Note: the PDK is modified. The flow below ran on IHP SG13G2 with a modified .lib file, in which the cells' delays, pin capacitances and power were randomly rescaled. The results are therefore not those of the original IHP SG13G2. The other PDK files (.lef, .gds, wire RC) are unchanged.

--- src/rtl/lcd_frame_sched.sv ---
// Frame scheduler and bus arbiter for an ILI9341 8-bit 8080 write bus.
// A tearing-effect rising edge starts a frame. The frame is an 11-byte
// CASET/PASET/RAMWR header followed by WIDTH*HEIGHT RGB565 pixels, sent
// high byte first. Between frames the bus belongs to the host command
// port, which can send one byte per cycle.
// Bus outputs are registered single-cycle strobes. A downstream stage
// generates the physical active-low WE timing.
module lcd_frame_sched #(
    parameter int WIDTH  = 240,
    parameter int HEIGHT = 320,
    parameter int X0     = 0,
    parameter int Y0     = 0
) (
    input  logic        clk,
    input  logic        rst,
    input  logic        enable,
    input  logic        lcd_fmark,
    output logic [7:0]  lcd_data,
    output logic        lcd_rs,
    output logic        lcd_we,
    output logic        pix_ready,
    input  logic        pix_valid,
    input  logic [15:0] pix_data,
    input  logic        cmd_valid,
    input  logic        cmd_rs,
    input  logic [7:0]  cmd_data,
    output logic        cmd_ready,
    output logic        busy,
    output logic        frame_done,
    output logic        underrun,
    output logic        skipped
);

    localparam int NPIX = WIDTH * HEIGHT;
    localparam int CW   = $clog2(NPIX + 1);

    // Window corners, computed with 16-bit wrap-around arithmetic.
    localparam logic [15:0]   X0_W   = 16'(X0);
    localparam logic [15:0]   X1_W   = 16'(X0 + WIDTH - 1);
    localparam logic [15:0]   Y0_W   = 16'(Y0);
    localparam logic [15:0]   Y1_W   = 16'(Y0 + HEIGHT - 1);
    localparam logic [CW-1:0] NPIX_C = CW'(NPIX);

    typedef enum logic [1:0] {IDLE, HDR, PIX_HI, PIX_LO} state_t;

    state_t        state_reg;
    logic [2:0]    sync_reg;      // [0],[1] synchronizer, [2] edge-detect history
    logic          pend_reg;
    logic [3:0]    hdr_idx_reg;
    logic [CW-1:0] cnt_reg;
    logic [7:0]    pix_lo_reg;
    logic [7:0]    lcd_data_reg;
    logic          lcd_rs_reg;
    logic          lcd_we_reg;
    logic          frame_done_reg;
    logic          underrun_reg;
    logic          skipped_reg;

    logic          rise;
    logic          start;
    logic [CW-1:0] cnt_next;

    // Header ROM. Each entry is {rs, byte}, indexed by position in the header.
    function automatic logic [8:0] hdr_entry(input logic [3:0] idx);
        case (idx)
            4'd0:    hdr_entry = {1'b0, 8'h2A};
            4'd1:    hdr_entry = {1'b1, X0_W[15:8]};
            4'd2:    hdr_entry = {1'b1, X0_W[7:0]};
            4'd3:    hdr_entry = {1'b1, X1_W[15:8]};
            4'd4:    hdr_entry = {1'b1, X1_W[7:0]};
            4'd5:    hdr_entry = {1'b0, 8'h2B};
            4'd6:    hdr_entry = {1'b1, Y0_W[15:8]};
            4'd7:    hdr_entry = {1'b1, Y0_W[7:0]};
            4'd8:    hdr_entry = {1'b1, Y1_W[15:8]};
            4'd9:    hdr_entry = {1'b1, Y1_W[7:0]};
            4'd10:   hdr_entry = {1'b0, 8'h2C};
            default: hdr_entry = {1'b0, 8'h2C};
        endcase
    endfunction

    // Rising edge of the synchronized tearing-effect signal. A frame start
    // wins the bus over the host port in the same cycle.
    always_comb begin
        rise      = sync_reg[1] & ~sync_reg[2];
        start     = (state_reg == IDLE) & (pend_reg | (rise & enable));
        cnt_next  = cnt_reg + CW'(1);
        cmd_ready = (state_reg == IDLE) & ~start & ~rst;
        pix_ready = (state_reg == PIX_HI) & ~rst;
        busy      = (state_reg != IDLE);
    end

    // Two-flop synchronizer for the asynchronous fmark input, plus one
    // history flop for edge detection.
    always_ff @(posedge clk) begin
        if (rst) begin
            sync_reg <= 3'b000;
        end else begin
            sync_reg <= {sync_reg[1:0], lcd_fmark};
        end
    end

    // Main scheduler. Sequences the states and registers every bus byte.
    always_ff @(posedge clk) begin
        if (rst) begin
            state_reg      <= IDLE;
            pend_reg       <= 1'b0;
            hdr_idx_reg    <= 4'd0;
            cnt_reg        <= '0;
            pix_lo_reg     <= 8'h00;
            lcd_data_reg   <= 8'h00;
            lcd_rs_reg     <= 1'b0;
            lcd_we_reg     <= 1'b0;
            frame_done_reg <= 1'b0;
            underrun_reg   <= 1'b0;
            skipped_reg    <= 1'b0;
        end else begin
            lcd_we_reg     <= 1'b0;
            frame_done_reg <= 1'b0;

            // An edge that arrives mid-frame is dropped; only the flag records it.
            if (rise && state_reg != IDLE) begin
                skipped_reg <= 1'b1;
            end

            case (state_reg)
                IDLE: begin
                    if (rise && enable) begin
                        pend_reg <= 1'b1;
                    end
                    if (start) begin
                        state_reg    <= HDR;
                        pend_reg     <= 1'b0;
                        hdr_idx_reg  <= 4'd0;
                        cnt_reg      <= '0;
                        underrun_reg <= 1'b0;
                    end else if (cmd_valid) begin
                        lcd_data_reg <= cmd_data;
                        lcd_rs_reg   <= cmd_rs;
                        lcd_we_reg   <= 1'b1;
                    end
                end
                HDR: begin
                    {lcd_rs_reg, lcd_data_reg} <= hdr_entry(hdr_idx_reg);
                    lcd_we_reg                 <= 1'b1;
                    if (hdr_idx_reg == 4'd10) begin
                        state_reg <= PIX_HI;
                    end else begin
                        hdr_idx_reg <= hdr_idx_reg + 4'd1;
                    end
                end
                PIX_HI: begin
                    if (pix_valid) begin
                        pix_lo_reg   <= pix_data[7:0];
                        lcd_data_reg <= pix_data[15:8];
                        lcd_rs_reg   <= 1'b1;
                        lcd_we_reg   <= 1'b1;
                        state_reg    <= PIX_LO;
                    end else begin
                        underrun_reg <= 1'b1;
                    end
                end
                PIX_LO: begin
                    lcd_data_reg <= pix_lo_reg;
                    lcd_rs_reg   <= 1'b1;
                    lcd_we_reg   <= 1'b1;
                    cnt_reg      <= cnt_next;
                    if (cnt_next == NPIX_C) begin
                        frame_done_reg <= 1'b1;
                        state_reg      <= IDLE;
                    end else begin
                        state_reg <= PIX_HI;
                    end
                end
                default: state_reg <= IDLE;
            endcase
        end
    end

    assign lcd_data   = lcd_data_reg;
    assign lcd_rs     = lcd_rs_reg;
    assign lcd_we     = lcd_we_reg;
    assign frame_done = frame_done_reg;
    assign underrun   = underrun_reg;
    assign skipped    = skipped_reg;

endmodule
--- config.mk ---
export PLATFORM = ihp-sg13g2
export DESIGN_NAME = lcd_frame_sched
export DESIGN_NICKNAME = d
export VERILOG_FILES = /design/src/rtl/lcd_frame_sched.sv
export SDC_FILE = /design/constraint.sdc
export NUM_CORES = 1
export LEC_CHECK = 0
export ABC_CLOCK_PERIOD_IN_PS = 1800
export BUFFER_PORTS_ARGS = -buffer_cell sg13g2_buf_2
export CAP_MARGIN = 15
export CORE_MARGIN = 20
export CORE_UTILIZATION = 55
export DETAILED_ROUTE_END_ITERATION = 6
export GPL_ROUTABILITY_DRIVEN = 1
export LIB_FILES = /design/modified/sg13g2_stdcell_typ_1p20V_25C.lib
export PLACE_DENSITY = 0.78
export SYNTH_ARGS = -nofsm -noshare
export SYNTH_HDL_FRONTEND = slang
export SYNTH_SLANG_ARGS = --single-unit
export TNS_END_PERCENT = 5
--- constraint.sdc ---
create_clock -name clk -period 1.8 [get_ports clk]
set_input_delay 0 -clock clk [delete_from_list [all_inputs] [get_ports clk]]
set_output_delay 0 -clock clk [all_outputs]
set_load 0.02 [all_outputs]
--- ihp-sg13g2_excerpts/config.mk ---
# Some lines of ihp-sg13g2/config.mk
# A value set with ?= is a default, which the design's own settings replace.
export DONT_USE_CELLS += \
sg13g2_lgcp_1 \
sg13g2_sighold \
sg13g2_slgcp_1 \
sg13g2_dfrbp_2
export IO_PLACER_V ?= Metal2
export IO_PLACER_H ?= Metal3
export CORE_MARGIN ?= 17.5
export PLACE_DENSITY ?= 0.65
export MIN_ROUTING_LAYER    ?= Metal2
export MAX_ROUTING_LAYER    ?= Metal5
--- ihp-sg13g2_excerpts/tech.lef ---
# Some lines of ihp-sg13g2/lef/sg13g2_tech.lef
LAYER Metal1
  TYPE ROUTING ;
  DIRECTION HORIZONTAL ;
  PITCH 0.42 ;
  WIDTH 0.16 ;
END Metal1
LAYER Metal2
  TYPE ROUTING ;
  DIRECTION VERTICAL ;
  PITCH 0.48 ;
  WIDTH 0.20 ;
END Metal2
LAYER Metal3
  TYPE ROUTING ;
  DIRECTION HORIZONTAL ;
  PITCH 0.42 ;
  WIDTH 0.20 ;
END Metal3
LAYER Metal4
  TYPE ROUTING ;
  DIRECTION VERTICAL ;
  PITCH 0.48 ;
  WIDTH 0.20 ;
END Metal4
LAYER Metal5
  TYPE ROUTING ;
  DIRECTION HORIZONTAL ;
  PITCH 0.42 ;
  WIDTH 0.20 ;
END Metal5
# Some lines of ihp-sg13g2/lef/sg13g2_stdcell.lef
SITE CoreSite
  CLASS CORE ;
  SIZE 0.48 BY 3.78 ;
END CoreSite
--- ihp-sg13g2_excerpts/setRC.tcl ---
# Some lines of ihp-sg13g2/setRC.tcl
# Resistance in kohm and capacitance in pF, per um of wire. Final timing uses extracted values instead.
set_layer_rc -layer Metal2 -resistance 2.53519E-03 -capacitance 1.69121E-04
set_layer_rc -layer Metal3 -resistance 1.54329E-03 -capacitance 1.82832E-04
set_layer_rc -layer Metal4 -resistance 6.31424E-04 -capacitance 1.66454E-04
set_layer_rc -layer Metal5 -resistance 6.84051E-04 -capacitance 8.57431E-05
set_wire_rc -signal -resistance 2.07259E-03 -capacitance 1.73072E-04
set_wire_rc -clock -resistance 2.48603E-03 -capacitance 1.44812E-04
--- ihp-sg13g2_excerpts/modified/cells.lib ---
/* Modified .lib (not the original IHP SG13G2 values) */
/* An excerpt, not the whole library; the values are the modified ones that the flow read. Cells:
   for some kinds of gate, the type with the most total area after synthesis of the first run. Some
   cells of the worst setup path after synthesis of the first run are included. Some of that path's
   arcs have their delay table, with only the index points near the path's slews and loads. Where
   several tables fit an arc's edges, the slowest sets its delay; tables that set no delay on this
   path are left out. The other tables are samples, cut to their first index points. Other cells,
   attributes and tables are omitted. */
/* /design/modified/sg13g2_stdcell_typ_1p20V_25C.lib (modified) */
library (sg13g2_stdcell_typ_1p20V_25C) {
  delay_model : table_lookup;
  capacitive_load_unit (1,pf);
  leakage_power_unit : "1pW";
  time_unit : "1ns";
  voltage_unit : "1V";
  input_threshold_pct_fall : 50;
  input_threshold_pct_rise : 50;
  nom_voltage : 1.2;
  output_threshold_pct_fall : 50;
  output_threshold_pct_rise : 50;
  slew_lower_threshold_pct_fall : 20;
  slew_lower_threshold_pct_rise : 20;
  slew_upper_threshold_pct_fall : 80;
  slew_upper_threshold_pct_rise : 80;
  power_lut_template (POWER_7x7ds1) {
    variable_1 : input_transition_time;
    variable_2 : total_output_net_capacitance;
  }
  lu_table_template (TIMING_DELAY_7x7ds1) {
    variable_1 : input_net_transition;
    variable_2 : total_output_net_capacitance;
  }
  power_lut_template (passive_POWER_7x1ds1) {
    variable_1 : input_transition_time;
  }
  cell (sg13g2_a21oi_1) {
    area : 9.072;
    cell_leakage_power : 64.1071;
    pin (Y) {
      direction : "output";
      function : "!((A1*A2)+B1)";
      timing () {
        related_pin : "A1";
        timing_sense : negative_unate;
        timing_type : combinational;
        cell_rise (TIMING_DELAY_7x7ds1) {
          index_1 ("0.0186, 0.0966");
          index_2 ("0.001, 0.0234, 0.039");
          values ( \
            "0.0286152, 0.109009, 0.163929", \
            "0.0443152, 0.128809, 0.183988" \
          );
        }
      }
      internal_power () {
        related_pin : "B1";
        rise_power (POWER_7x7ds1) {
          index_1 ("0.0186, 0.0966, 0.174");
          index_2 ("0.001, 0.0234, 0.039");
          values ( \
            "0.00196225, 0.00235377, 0.00231765", \
            "0.00191024, 0.00213601, 0.00217803", \
            "0.00204499, 0.00206903, 0.00212109" \
          );
        }
      }
    }
    pin (A1) {
      direction : "input";
      capacitance : 0.00382768;
    }
    pin (A2) {
      direction : "input";
      capacitance : 0.00387285;
    }
    pin (B1) {
      direction : "input";
      capacitance : 0.00365543;
    }
  }
  cell (sg13g2_and2_1) {
    area : 9.072;
    cell_leakage_power : 77.0616;
    pin (X) {
      direction : "output";
      function : "(A*B)";
      timing () {
        related_pin : "A";
        timing_sense : positive_unate;
        timing_type : combinational;
        cell_rise (TIMING_DELAY_7x7ds1) {
          index_1 ("0.0186, 0.0966");
          index_2 ("0.001, 0.0234");
          values ( \
            "0.0503861, 0.102662", \
            "0.0748503, 0.127866" \
          );
        }
      }
    }
    pin (A) {
      direction : "input";
      capacitance : 0.00312735;
    }
    pin (B) {
      direction : "input";
      capacitance : 0.00311943;
    }
  }
  cell (sg13g2_buf_1) {
    area : 7.2576;
    cell_leakage_power : 102.595;
    pin (X) {
      direction : "output";
      function : "A";
      timing () {
        related_pin : "A";
        timing_sense : positive_unate;
        timing_type : combinational;
        cell_fall (TIMING_DELAY_7x7ds1) {
          index_1 ("0.0186, 0.0966, 0.174");
          index_2 ("0.001, 0.0234, 0.039");
          values ( \
            "0.0516443, 0.105733, 0.139919", \
            "0.0837717, 0.139293, 0.173543", \
            "0.103313, 0.160195, 0.194552" \
          );
        }
      }
    }
    pin (A) {
      direction : "input";
      capacitance : 0.00337245;
    }
  }
  cell (sg13g2_dfrbpq_1) {
    area : 48.9888;
    cell_leakage_power : 357.361;
    pin (Q) {
      direction : "output";
      function : "IQ";
      timing () {
        related_pin : "CLK";
        timing_sense : non_unate;
        timing_type : rising_edge;
        cell_rise (TIMING_DELAY_7x7ds1) {
          index_1 ("0.0186, 0.0966");
          index_2 ("0.001, 0.0234");
          values ( \
            "0.121923, 0.172814", \
            "0.151229, 0.202568" \
          );
        }
      }
    }
    pin (CLK) {
      direction : "input";
      capacitance : 0.00407143;
      internal_power () {
        rise_power (passive_POWER_7x1ds1) {
          index_1 ("0.0186, 0.0966");
          values ( \
            "0.0140294, 0.0135388" \
          );
        }
      }
    }
    pin (D) {
      direction : "input";
      capacitance : 0.00208684;
    }
    pin (RESET_B) {
      direction : "input";
      capacitance : 0.00747739;
    }
    ff (IQ,IQN) {
      clear : "RESET_B'";
      clocked_on : "CLK";
      next_state : "D";
    }
  }
  cell (sg13g2_inv_1) {
    area : 5.4432;
    cell_leakage_power : 52.2927;
    pin (Y) {
      direction : "output";
      function : "!(A)";
      timing () {
        related_pin : "A";
        timing_sense : negative_unate;
        timing_type : combinational;
        cell_rise (TIMING_DELAY_7x7ds1) {
          index_1 ("0.0186, 0.0966");
          index_2 ("0.001, 0.0234");
          values ( \
            "0.0156292, 0.0645216", \
            "0.0302734, 0.096808" \
          );
        }
      }
    }
    pin (A) {
      direction : "input";
      capacitance : 0.00295347;
    }
  }
  cell (sg13g2_mux4_1) {
    area : 38.1024;
    cell_leakage_power : 367.33;
    pin (X) {
      direction : "output";
      function : "(A0*(!S0*!S1))+(A1*(S0*!S1))+(A2*(!S0*S1))+(A3*(S0*S1))";
      timing () {
        related_pin : "A0";
        timing_sense : positive_unate;
        timing_type : combinational;
        cell_rise (TIMING_DELAY_7x7ds1) {
          index_1 ("0.0186, 0.0966, 0.174");
          index_2 ("0.001, 0.0234");
          values ( \
            "0.107245, 0.169397", \
            "0.132948, 0.195205", \
            "0.154442, 0.217439" \
          );
        }
      }
      internal_power () {
        related_pin : "S1";
        rise_power (POWER_7x7ds1) {
          index_1 ("0.0186, 0.0966");
          index_2 ("0.001, 0.0234, 0.039");
          values ( \
            "0.00855194, 0.00889602, 0.00894858", \
            "0.00888935, 0.00930611, 0.00933348" \
          );
        }
      }
    }
    pin (A0) {
      direction : "input";
      capacitance : 0.00292152;
    }
    pin (A1) {
      direction : "input";
      capacitance : 0.00289773;
    }
    pin (A2) {
      direction : "input";
      capacitance : 0.0029201;
    }
    pin (A3) {
      direction : "input";
      capacitance : 0.00298495;
    }
    pin (S0) {
      direction : "input";
      capacitance : 0.00866122;
    }
    pin (S1) {
      direction : "input";
      capacitance : 0.00526895;
    }
  }
  cell (sg13g2_nand2_1) {
    area : 7.2576;
    cell_leakage_power : 40.6228;
    pin (Y) {
      direction : "output";
      function : "!(A*B)";
    }
    pin (A) {
      direction : "input";
      capacitance : 0.00282821;
    }
    pin (B) {
      direction : "input";
      capacitance : 0.00291856;
    }
  }
  cell (sg13g2_nand3_1) {
    area : 9.072;
    pin (Y) {
      direction : "output";
      function : "!(A*B*C)";
      timing () {
        related_pin : "C";
        timing_sense : negative_unate;
        timing_type : combinational;
        cell_fall (TIMING_DELAY_7x7ds1) {
          index_1 ("0.0186, 0.0966");
          index_2 ("0.001, 0.0234");
          values ( \
            "0.0600087, 0.202139", \
            "0.0870375, 0.234951" \
          );
        }
      }
    }
    pin (A) {
      direction : "input";
      capacitance : 0.00282217;
    }
    pin (B) {
      direction : "input";
      capacitance : 0.0029493;
    }
    pin (C) {
      direction : "input";
      capacitance : 0.00291959;
    }
  }
  cell (sg13g2_nor2_1) {
    area : 7.2576;
    cell_leakage_power : 62.1926;
    pin (Y) {
      direction : "output";
      function : "!(A+B)";
    }
    pin (A) {
      direction : "input";
      capacitance : 0.00307109;
    }
    pin (B) {
      direction : "input";
      capacitance : 0.00294825;
    }
  }
  cell (sg13g2_nor4_2) {
    area : 21.7728;
    pin (Y) {
      direction : "output";
      function : "!(A+B+C+D)";
      timing () {
        related_pin : "A";
        timing_sense : negative_unate;
        timing_type : combinational;
        cell_rise (TIMING_DELAY_7x7ds1) {
          index_1 ("0.0186, 0.0966");
          index_2 ("0.001, 0.0468");
          values ( \
            "0.0978595, 0.33978", \
            "0.120261, 0.362666" \
          );
        }
      }
    }
    pin (A) {
      direction : "input";
      capacitance : 0.00581647;
    }
    pin (B) {
      direction : "input";
      capacitance : 0.00577433;
    }
    pin (C) {
      direction : "input";
      capacitance : 0.00572878;
    }
    pin (D) {
      direction : "input";
      capacitance : 0.00558931;
    }
  }
  cell (sg13g2_o21ai_1) {
    area : 9.072;
    cell_leakage_power : 89.9144;
    pin (Y) {
      direction : "output";
      function : "!((A1+A2)*B1)";
      timing () {
        related_pin : "A1";
        timing_sense : negative_unate;
        timing_type : combinational;
        cell_rise (TIMING_DELAY_7x7ds1) {
          index_1 ("0.0186, 0.0966, 0.174");
          index_2 ("0.001, 0.0234");
          values ( \
            "0.0387681, 0.129704", \
            "0.055302, 0.148499", \
            "0.0660527, 0.164584" \
          );
        }
      }
    }
    pin (A1) {
      direction : "input";
      capacitance : 0.00394471;
    }
    pin (A2) {
      direction : "input";
      capacitance : 0.0039085;
    }
    pin (B1) {
      direction : "input";
      capacitance : 0.00375527;
    }
  }
  cell (sg13g2_or3_1) {
    area : 12.7008;
    cell_leakage_power : 101.196;
    pin (X) {
      direction : "output";
      function : "(A+B+C)";
      timing () {
        related_pin : "B";
        timing_sense : positive_unate;
        timing_type : combinational;
        cell_rise (TIMING_DELAY_7x7ds1) {
          index_1 ("0.0186, 0.0966");
          index_2 ("0.001, 0.0234");
          values ( \
            "0.0613208, 0.127366", \
            "0.0998366, 0.166499" \
          );
        }
      }
    }
    pin (A) {
      direction : "input";
      capacitance : 0.00339844;
    }
    pin (B) {
      direction : "input";
      capacitance : 0.0033112;
    }
    pin (C) {
      direction : "input";
      capacitance : 0.00314803;
    }
  }
  cell (sg13g2_tiehi) {
    area : 7.2576;
    cell_leakage_power : 50.5175;
    pin (L_HI) {
      direction : "output";
      function : "1";
    }
  }
  cell (sg13g2_xnor2_1) {
    area : 14.5152;
    cell_leakage_power : 171.395;
    pin (Y) {
      direction : "output";
      function : "!(A^B)";
      timing () {
        related_pin : "B";
        timing_sense : positive_unate;
        timing_type : combinational;
        when : "A";
        cell_rise (TIMING_DELAY_7x7ds1) {
          index_1 ("0.174, 0.3294");
          index_2 ("0.001, 0.0234, 0.039");
          values ( \
            "0.114378, 0.17945, 0.220258", \
            "0.142723, 0.210142, 0.250753" \
          );
        }
      }
    }
    pin (A) {
      direction : "input";
      capacitance : 0.00832025;
    }
    pin (B) {
      direction : "input";
      capacitance : 0.0075307;
    }
  }
}
Results with the modified .lib:
* After elaboration in Yosys (flattened, before gate mapping)
Memories as Yosys holds them, arrays and structs flattened. A register that Yosys moved wholly into a read port is not among the register bits.
Index checks and enable logic that the tools add are counted.
** Operators by class
- Add/subtract/negate cells :: 2
- $mul :: 0
- Div/mod/pow operators :: 0
- Order comparisons :: 0
- Eq/ne operators :: 12
- Shift-type cells :: 0
- Multiplexer cells :: 30
- Bitwise operators :: 11
- Reductions and logical operators :: 17
** Operator list (number)
- $pmux 17 s2 :: 1
- $pmux 8 s4 :: 1
- $mux 8 :: 3
- $add 17x1->17 const B :: 1
- $eq 17x17->1 const B :: 1
- $mux 17 :: 1
- $mux 4 :: 4
- $ne 2x2->1 const B :: 7
- $reduce_and 3->1 :: 4
- $mux 1 :: 11
- $reduce_bool 2->1 :: 5
- $mux 2 :: 4
- $pmux 2 s4 :: 1
- $pmux 4 s2 :: 1
- $and 1x1->1 :: 6
- $reduce_and 2->1 :: 3
- $add 4x1->4 const B :: 1
- $eq 2x2->1 const B :: 2
- $eq 4x4->1 const B :: 1
- $not 1->1 :: 4
- $pmux 1 s4 :: 1
- $reduce_or 2->1 :: 2
- $pmux 1 s3 :: 1
- $eq 2x1->1 const B :: 1
- other kinds (4) :: 5
** Word-level totals
- Flip-flop bits (word level) :: 48
- Latch bits :: 0
- RAM bits :: 0
- Memory bits (read-only) :: 144
- Input port bits :: 31
- Output and inout bits :: 16
- Word-level logic and storage cells :: 85
- Memories :: 1
** Memory list
- (no name shown) :: words 16, bits a word 9, rd ports 1, clocked after memory_dff 1, wr ports 0, line 65 : case (idx)

* Depth between registers and ports, before layout
Gate-level depths: netlist of the first run.
- Depth in word-level cells :: 9
- Depth in mapped cells :: 7
- Depth with buffers taken out :: 6

* Least setup slack after synthesis of the first run
OpenSTA, ideal clock, no wires.
- Kind :: reg2reg
- Start point :: reg cnt_reg[2]
- End point :: reg state_reg[1]
- Setup time :: 0.094 ns
- Data arrival time :: 0.923 ns
- Required time :: 1.706 ns
- Slack :: 0.783 ns
- Cell stages (with the launch flop) :: 7
- Path buffers :: 1
- Clock period less this slack :: 1.017 ns
- Cell sequence :: dfrbpq_1 -> nand3_1 -> buf_1 -> nor4_2 -> xnor2_1 -> or3_1 -> nor2b_1
** Between the ends
- Longest elaborated chain between the ends :: 4
** RTL lines
- from (decl) :: line 50 : logic [CW-1:0] cnt_reg;
- from (signal assigned) :: line 166 : cnt_reg <= cnt_next;
- $add 17x1->17 :: line 86 : cnt_next = cnt_reg + CW'(1);
- $eq 17x17->1 :: line 167 : if (cnt_next == NPIX_C) begin
- $mux 2 :: line 167
- $pmux 2 s4 :: line 125 : case (state_reg)
- to (signal assigned) :: line 131 : state_reg <= HDR;
- to (signal assigned) :: line 169 : state_reg <= IDLE;
- to (signal assigned) :: line 171 : state_reg <= PIX_HI;
- to (decl) :: line 46 : state_t state_reg;
No other way between the ends.
A chain may end at the register's enable or synchronous reset.

* Final worst setup path of the first run
- Start point :: reg state_reg[1]
- End point :: reg pix_lo_reg[7]
** Between the ends
- Longest elaborated chain between the ends :: 2
** RTL lines
- from (signal assigned) :: line 105 : state_reg <= IDLE;
- from (signal assigned) :: line 131
- from (signal assigned) :: line 146 : state_reg <= PIX_HI;
- $eq 2x2->1 :: line 125
- $reduce_and 2->1 (no source line)
- to (signal assigned) :: line 153 : pix_lo_reg <= pix_data[7:0];
- to (decl) :: line 51 : logic [7:0] pix_lo_reg;
No other way between the ends.

* Use of the excerpt's cells after synthesis of the first run
** Cells by type
- dfrbpq_1 :: number 55, area of all instances 2694.4 µm²
- a21oi_1 :: number 41, area of all instances 372.0 µm²
- mux4_1 :: number 8, area of all instances 304.8 µm²
- nor2_1 :: number 35, area of all instances 254.0 µm²
- nand2_1 :: number 30, area of all instances 217.7 µm²
- o21ai_1 :: number 21, area of all instances 190.5 µm²
- and2_1 :: number 11, area of all instances 99.8 µm²
- buf_1 :: number 12, area of all instances 87.1 µm²
- nand3_1 :: number 8, area of all instances 72.6 µm²
- inv_1 :: number 12, area of all instances 65.3 µm²
- xnor2_1 :: number 3, area of all instances 43.5 µm²
- or3_1 :: number 3, area of all instances 38.1 µm²
- nor4_2 :: number 1, area of all instances 21.8 µm²
- tiehi :: number 1, area of all instances 7.3 µm²
- other types (18) :: number 69, area of all instances 796.4 µm²
- total :: number 310, area of all instances 5265.3 µm²

* Slew, load and delay along the worst setup path after synthesis of the first run
OpenSTA, ideal clock, no wires.
** Launch
- Kind :: reg2reg
- Clock arrival at the launching flip-flop :: 0.0000 ns
** Arc by arc
- dfrbpq_1 :: timing arc CLK to Q, edge in and out rise to rise, slew at the input 0.0000 ns, fanout 4, load 0.0185 pF, arc delay 0.1546 ns
- nand3_1 :: timing arc C to Y, edge in and out rise to fall, slew at the input 0.0657 ns, fanout 1, load 0.0033 pF, arc delay 0.0915 ns
- buf_1 :: timing arc A to X, edge in and out fall to fall, slew at the input 0.0634 ns, fanout 6, load 0.0214 pF, arc delay 0.1203 ns
- nor4_2 :: timing arc A to Y, edge in and out fall to rise, slew at the input 0.0730 ns, fanout 6, load 0.0248 pF, arc delay 0.2395 ns
- xnor2_1 :: timing arc B to Y, edge in and out rise to rise, slew at the input 0.2411 ns, fanout 1, load 0.0034 pF, arc delay 0.1336 ns
- or3_1 :: timing arc B to X, edge in and out rise to rise, slew at the input 0.0885 ns, fanout 2, load 0.0053 pF, arc delay 0.1088 ns
- nor2b_1 :: timing arc B_N to Y, edge in and out rise to rise, slew at the input 0.0351 ns, fanout 1, load 0.0021 pF, arc delay 0.0750 ns
** At the end point
- Data arrival time :: 0.9232 ns
- Required time :: 1.7063 ns
- Slack :: 0.7831 ns

Results with the modified .lib:
==> run metrics, run 1 <==
pwr dens=436.8 nW/um^2; final critical-path share of the clock period=0.8042; ANT cells=0; layout overhead on the synthesized area=22.54%; fin nets=470; worst endpoint required time=1.96 ns; post-synthesis cell count=310; clock root cell=sg13g2_buf_4; Via Count=2508; relative slew slack=0.8675; cell types occupying the most area after synthesis=sg13g2_dfrbpq_1 51%, sg13g2_a21oi_1 7.1%, sg13g2_mux4_1 5.8%; Horiz. Die Dim=137.8 um; Non-Filler Instances=438; type of element capturing the critical path=flip-flop; tap cell count=0; number of antenna violations at the first check in global routing=0; Worst Max-Slew Pin Slew=0.3323 ns; outcome=finished clean; Avg Inst Size Synth=16.99 um^2; number of core rows=25; Post-Syn Area=5265 um^2; Metal3 Routed Length=4182 um; area share of the leading cell type in the synthesized netlist=0.5117; most instantiated flip-flop cell in the synthesis netlist=sg13g2_dfrbpq_1; Port Buffer Count=46; cell type with the highest occurrence count on the critical path=sg13g2_buf_1; post-synth cell types=32; Final Critical Period=1.447 ns; stage delay of the slowest cell on the critical path=0.37 ns; routability-driven placement congestion ratio=0.5458; Metal2 Wirelength=5402 um; Resized cells post-CTS=0; number of nets still failing antenna checks after routing=0; clock network latency to the later pin of the worst-skew pair=0.25 ns; initial detailed-routing violation count=112; number of max-fanout violations in the final report=0; sequential-to-total area share from yosys stat=0.5117; total clock buffers created by CTS=9; max-cap viol count=0; sum of Metal4 wire segment lengths after detailed routing=195 um; aggregate global routing overflow=0; number of hold-slack violations in the final timing report=0; placed cell count=415; Max VDD drop=7.143 mV; H-Tree Depth=3; Boundary Pins=47; Worst setup SP type=flip-flop; warning count from the yosys run=1; highest clock rate=0.6908 GHz; DR pass1 iterations=4; wire length per cell=22.33 um; post-route setup TNS=0 ns; die boundary height=137.8 um; final setup violating endpoints=0; Std-Cell Core Area=9208 um^2; clock buffer depth=2; final worst clock skew=0.007127 ns; crit path DAT=1.61 ns; hold crit path type=primary input to flip-flop; largest net degree at the start of global routing=9; worst setup path class=flip-flop to flip-flop; Post-DP HPWL=7505 um; highest fanout seen on the critical path=8; wire length of the first global-routing pass=15770 um; slowest cell on the critical path=sg13g2_dlygate4sd3_1; static leakage=165.5 nW; hold-fix buffer count after cts=13; final count of pins violating max slew=0; number of clock sinks=55; number of remaining DRC errors=0; flip-flop and latch count after synthesis=55; via count of the first global-routing pass=2556; CTS tree=built; cell breakdown of the critical path=buf_1, buf_1, and3_1, nand2_1, dlygate4sd3_1, a21oi_1; setup repair bufs after CTS=0; setup repair after global routing missed its margin=false; ratio of cells with drive above 1 in the final layout=0.1347; starting utilization of the core area=0.5718; WL final=9781 um; largest area contributor in the netlist=sg13g2_dfrbpq_1; global-route usage over all layers=0.07217; Vias/cell=5.726; clock slew seen by the registers of the worst setup and hold paths=0.06 ns; Total Die Area=19000 um^2
-- worst max-delay path, delay by kind of cell (launching register included) --
kind / cells / cell delay (ns)
buf+inv: 3 / 0.89
simple gates: 2 / 0.19
compound gates: 1 / 0.04
flops: 1 / 0.22
-- final timing paths --
path,startpoint,endpoint,slack [ns],cells past startpoint
hold / removal,cmd_data[4],lcd_data[4],0.04,4
hold reg to reg,sync_reg[0],sync_reg[1],0.22,1
setup reg to reg,state_reg[1],pix_lo_reg[7],0.35,6
setup / recovery,state_reg[1],pix_lo_reg[7],0.35,6
-- logic make-up after synthesis --
kind of cell / Yosys count / share of synthesized area
simple gates: 140 / 0.2391
compound gates: 70 / 0.1265
flops: 55 / 0.5117
buf+inv: 27 / 0.03515
mux: 13 / 0.07512
xor+xnor: 4 / 0.01103
other cells: 1 / 0.001378
-- layer usage --
metal   vias to the layer above  track usage  part of all wire
Metal4                        0            0             0.020
Metal2                     1118       0.1905              0.55
Metal3                       44       0.1084              0.43
Metal1                     1346            -                 -
Metal5                        -            0                 0
-- cells in the mapped netlist, types with 2 or more instances --
cell type,count
sg13g2_a22oi_1,2
sg13g2_nand2_1,30
sg13g2_and3_1,7
sg13g2_dfrbpq_1,55
sg13g2_a221oi_1,3
sg13g2_nor4_1,3
sg13g2_inv_1,12
sg13g2_nand4_1,2
sg13g2_nand2b_1,4
sg13g2_nand3b_1,11
sg13g2_xnor2_1,3
sg13g2_nor3_1,13
sg13g2_a21o_1,3
sg13g2_o21ai_1,21
sg13g2_nor2b_1,8
sg13g2_nor2_1,35
sg13g2_mux4_1,8
sg13g2_or3_1,3
sg13g2_nand3_1,8
sg13g2_and2_1,11
sg13g2_a21oi_1,41
sg13g2_mux2_1,5
sg13g2_buf_1,12
sg13g2_buf_2,2
-- cells in the final DEF, fill, tap and decap left out, types with 3 or more instances in the layout --
| cell type | count |
|---|---|
| sg13g2_dfrbpq_1 | 55 |
| sg13g2_tiehi | 55 |
| sg13g2_buf_2 | 47 |
| sg13g2_a21oi_1 | 41 |
| sg13g2_nor2_1 | 35 |
| sg13g2_nand2_1 | 30 |
| sg13g2_o21ai_1 | 21 |
| sg13g2_buf_1 | 20 |
| sg13g2_nor3_1 | 13 |
| sg13g2_dlygate4sd3_1 | 13 |
| sg13g2_inv_1 | 12 |
| sg13g2_nand3b_1 | 11 |
| sg13g2_and2_1 | 11 |
| sg13g2_buf_4 | 9 |
| sg13g2_nor2b_1 | 8 |
| sg13g2_nand3_1 | 8 |
| sg13g2_mux4_1 | 8 |
| sg13g2_and3_1 | 7 |
| sg13g2_mux2_1 | 5 |
| sg13g2_nand2b_1 | 4 |
| sg13g2_xnor2_1 | 3 |
| sg13g2_a21o_1 | 3 |
| sg13g2_or3_1 | 3 |
| sg13g2_nor4_1 | 3 |
| sg13g2_a221oi_1 | 3 |
-- power breakdown --
group	total, mW	internal [mW]	switching (mW)
combinational	0.166	0.0763	0.0900
clock	0.531	0.208	0.323
sequential	2.12	2.11	0.00839
total	2.82	2.40	0.421
-- layout make-up --
type | count | area (um^2)
multi-input combinational | 227 | 2379
clock buffer | 10 | 139.7
sequential | 55 | 2694
fill | 457 | 2756
timing repair buffer | 79 | 774.7
inverter | 12 | 65.32
tie | 55 | 399.2
-- per-stage QoR --
| step | hold slack, ns | worst slack (ns) | utilization | total power, mW | instance area [um^2] |
|---|---|---|---|---|---|
| 2_1_floorplan | 0.07680 | 0.7831 | - | 2.243 | 5657 |
| 3_3_place_gp | 0.1443 | 0.5911 | 0.6625 | 2.300 | 6100 |
| 3_5_place_dp | 0.1460 | 0.5210 | 0.6625 | 2.302 | 6100 |
| 4_1_cts | 0.01237 | 0.3500 | 0.7007 | 2.833 | 6452 |
| 5_1_grt | 0.02255 | 0.2639 | 0.7007 | 2.886 | 6452 |
| 6_report | 0.04317 | 0.3525 | 0.7007 | 2.818 | 6452 |
Power figures use the tool's default switching activity.
==> run 2: changes to the inputs <==
--- a/config.mk
+++ b/config.mk
@@ -5,15 +5,15 @@
 export SDC_FILE = /design/constraint.sdc
 export NUM_CORES = 1
 export LEC_CHECK = 0
-export ABC_CLOCK_PERIOD_IN_PS = 1800
+export ABC_CLOCK_PERIOD_IN_PS = 1200
 export BUFFER_PORTS_ARGS = -buffer_cell sg13g2_buf_2
 export CAP_MARGIN = 15
 export CORE_MARGIN = 20
-export CORE_UTILIZATION = 55
+export CORE_UTILIZATION = 51
 export DETAILED_ROUTE_END_ITERATION = 6
 export GPL_ROUTABILITY_DRIVEN = 1
 export LIB_FILES = /design/modified/sg13g2_stdcell_typ_1p20V_25C.lib
-export PLACE_DENSITY = 0.78
+export PLACE_DENSITY = 0.76
 export SYNTH_ARGS = -nofsm -noshare
 export SYNTH_HDL_FRONTEND = slang
 export SYNTH_SLANG_ARGS = --single-unit
==> constraint.sdc (replaced) <==
create_clock -name clk -period 1.2 [get_ports clk]
set_input_delay 0 -clock clk [delete_from_list [all_inputs] [get_ports clk]]
set_output_delay 0 -clock clk [all_outputs]
set_load 0.02 [all_outputs]
Results with the modified .lib:
==> run 2 against run 1 <==
Against the previous run:
- worst hold slack got worse by 0.017 ns
- cell area is 1.1% higher
- setup slack got worse by 0.25 ns
- sequential share of layout area shrank 0.44 points
- sequential cell count unchanged
- critical path depth rose by 1
- largest power group unchanged
- highest routed layer unchanged
==> run metrics, run 2 (synthesized netlist as in run 1, its figures left out) <==
highest-count cells in the layout ignoring fill and taps=55 x sg13g2_dfrbpq_1, 55 x sg13g2_tiehi, 51 x sg13g2_buf_2, 41 x sg13g2_a21oi_1, 35 x sg13g2_nor2_1; crit path DAT=1.10 ns; switching fraction of total power=0.1504; number of max-fanout violations in the final report=0; total clock buffers created by CTS=9; Worst setup SP type=primary input; highest fanout seen on the critical path=8; final critical-path share of the clock period=0.9169; Vias/cell=5.506; slowest cell on the critical path=sg13g2_dlygate4sd3_1; die boundary height=141.6 um; worst setup margin=0.09974 ns; max-cap viol count=0; ANT cells=0; largest net degree at the start of global routing=9; Top Family by Delay on Critical Path=buffers and inverters; layout overhead on the synthesized area=23.85%; worst slack at placement=0.08041 ns; clock buffer depth=2; global-route usage over all layers=0.06767; final worst clock skew=0.003721 ns; fin nets=481; post-route setup TNS=0 ns; Port Buffer Count=46; initial detailed-routing violation count=116; count of buffer and inverter cells on the critical path=6; dpl cell area=6191 um^2; net load switching power=636.7 uW; stage delay of the slowest cell on the critical path=0.35 ns; part of the power in combinational logic=0.059; clock network latency to the later pin of the worst-skew pair=0.26 ns; starting utilization of the core area=0.5290; post-route design area=6521 um^2; clock slew seen by the registers of the worst setup and hold paths=0.06 ns; CTS tree=built; relative slew slack=0.8820; routability-driven placement congestion ratio=0.4613; number of nets still failing antenna checks after routing=0; pwr dens=649.1 nW/um^2; type of element capturing the critical path=primary output; highest clock rate=0.9089 GHz; FILL cells=509; DR pass1 iterations=4; number of remaining DRC errors=0; Std-Cell Core Area=9954 um^2; total power=4.233 mW; area taken by flip-flops and latches=2694 um^2; final setup violating endpoints=0; ratio of cells with drive above 1 in the final layout=0.1403; number of hold-slack violations in the final timing report=0; Via Count=2472; wire length per cell=21.68 um; placed cell count=427; share of the core filled with cells in the final layout=0.6551; internal power consumption=3.596 mW; H-Tree Depth=3; number of clock sinks=55; clock root cell=sg13g2_buf_4; setup repair after global routing missed its margin=false; number of antenna violations at the first check in global routing=0; WL final=9733 um; Boundary Pins=47; via count of the first global-routing pass=2583; number of core rows=26; cell type with the highest occurrence count on the critical path=sg13g2_buf_2; final count of pins violating max slew=0; Non-Filler Instances=449; static leakage=202.9 nW; aggregate global routing overflow=0; worst setup path class=primary input to primary output; portion of total power attributed to the clock network=0.190; wire length of the first global-routing pass=15210 um; Horiz. Die Dim=141.6 um; Max VDD drop=9.690 mV; multi-input logic area=2379 um^2; post-route worst hold slack=0.02612 ns; outcome=finished clean; Post-DP HPWL=7600 um; tap cell count=0; proportion of power drawn by flip-flops and latches=0.751; Worst Max-Slew Pin Slew=0.2958 ns; Final Critical Period=1.100 ns; hold crit path type=primary input to flip-flop; Total Die Area=20050 um^2; cell breakdown of the critical path=dlygate4sd3_1, buf_2, buf_1, buf_2, buf_1, nor3_1, buf_2; worst endpoint required time=1.20 ns
## run 2: cell types whose count changed in the layout (fill, tap and decap cells not counted), sizes merged
cell	previous run	this run
buf	76	89
dlygate4sd3	13	11
## run 2: final timing paths
check / cells past startpoint / start / end / slack (ns)
max: 7 / rst / cmd_ready / 0.1
max reg2reg: 6 / cnt_reg[8] / cnt_reg[12] / 0.14
min reg2reg: 1 / sync_reg[0] / sync_reg[1] / 0.21
min: 4 / cmd_rs / lcd_rs / 0.03
## run 2: layout make-up
class	count	share of cell area
sequential	55	0.4132
clock buffer	10	0.02142
multi-input combinational	227	0.3648
tie	55	0.06121
inverter	12	0.01002
timing repair buffer	90	0.1294
## run 2: per-layer routing
layer   up-vias  track usage  routed length [um]
Metal4        0            0                 228
Metal2     1076       0.1737                5204
Metal3       41       0.1054                4299
Metal5        -            0                   0
Metal1     1355            -                   -
## run 2: worst reg2reg max path, stage delays in order, from the launching register on
cell	delay (ns)
sg13g2_dfrbpq_1	0.19
sg13g2_nand4_1	0.21
sg13g2_buf_1	0.12
sg13g2_nor4_1	0.20
sg13g2_and2_1	0.12
sg13g2_nand2b_1	0.07
sg13g2_a21oi_1	0.05
## run 2: power groups by stage
stage               clock [mW]  sequential [mW]  combinational [mW]
CTS                      0.823             3.18               0.245
detailed placement           0             3.23               0.221
finish                   0.804             3.18               0.248
floorplan                    0             3.24               0.121
global placement             0             3.23               0.219
global route             0.881             3.18               0.269
## run 2: repair_timing
| action | in CTS | in global routing |
|---|---|---|
| endpoints found under the setup margin | 0 | 6 |
| setup buffers | 0 | 1 |
| hold buffers | 11 | 0 |
| resized for setup | 0 | 1 |
| hold endpoints to repair | 12 | 0 |
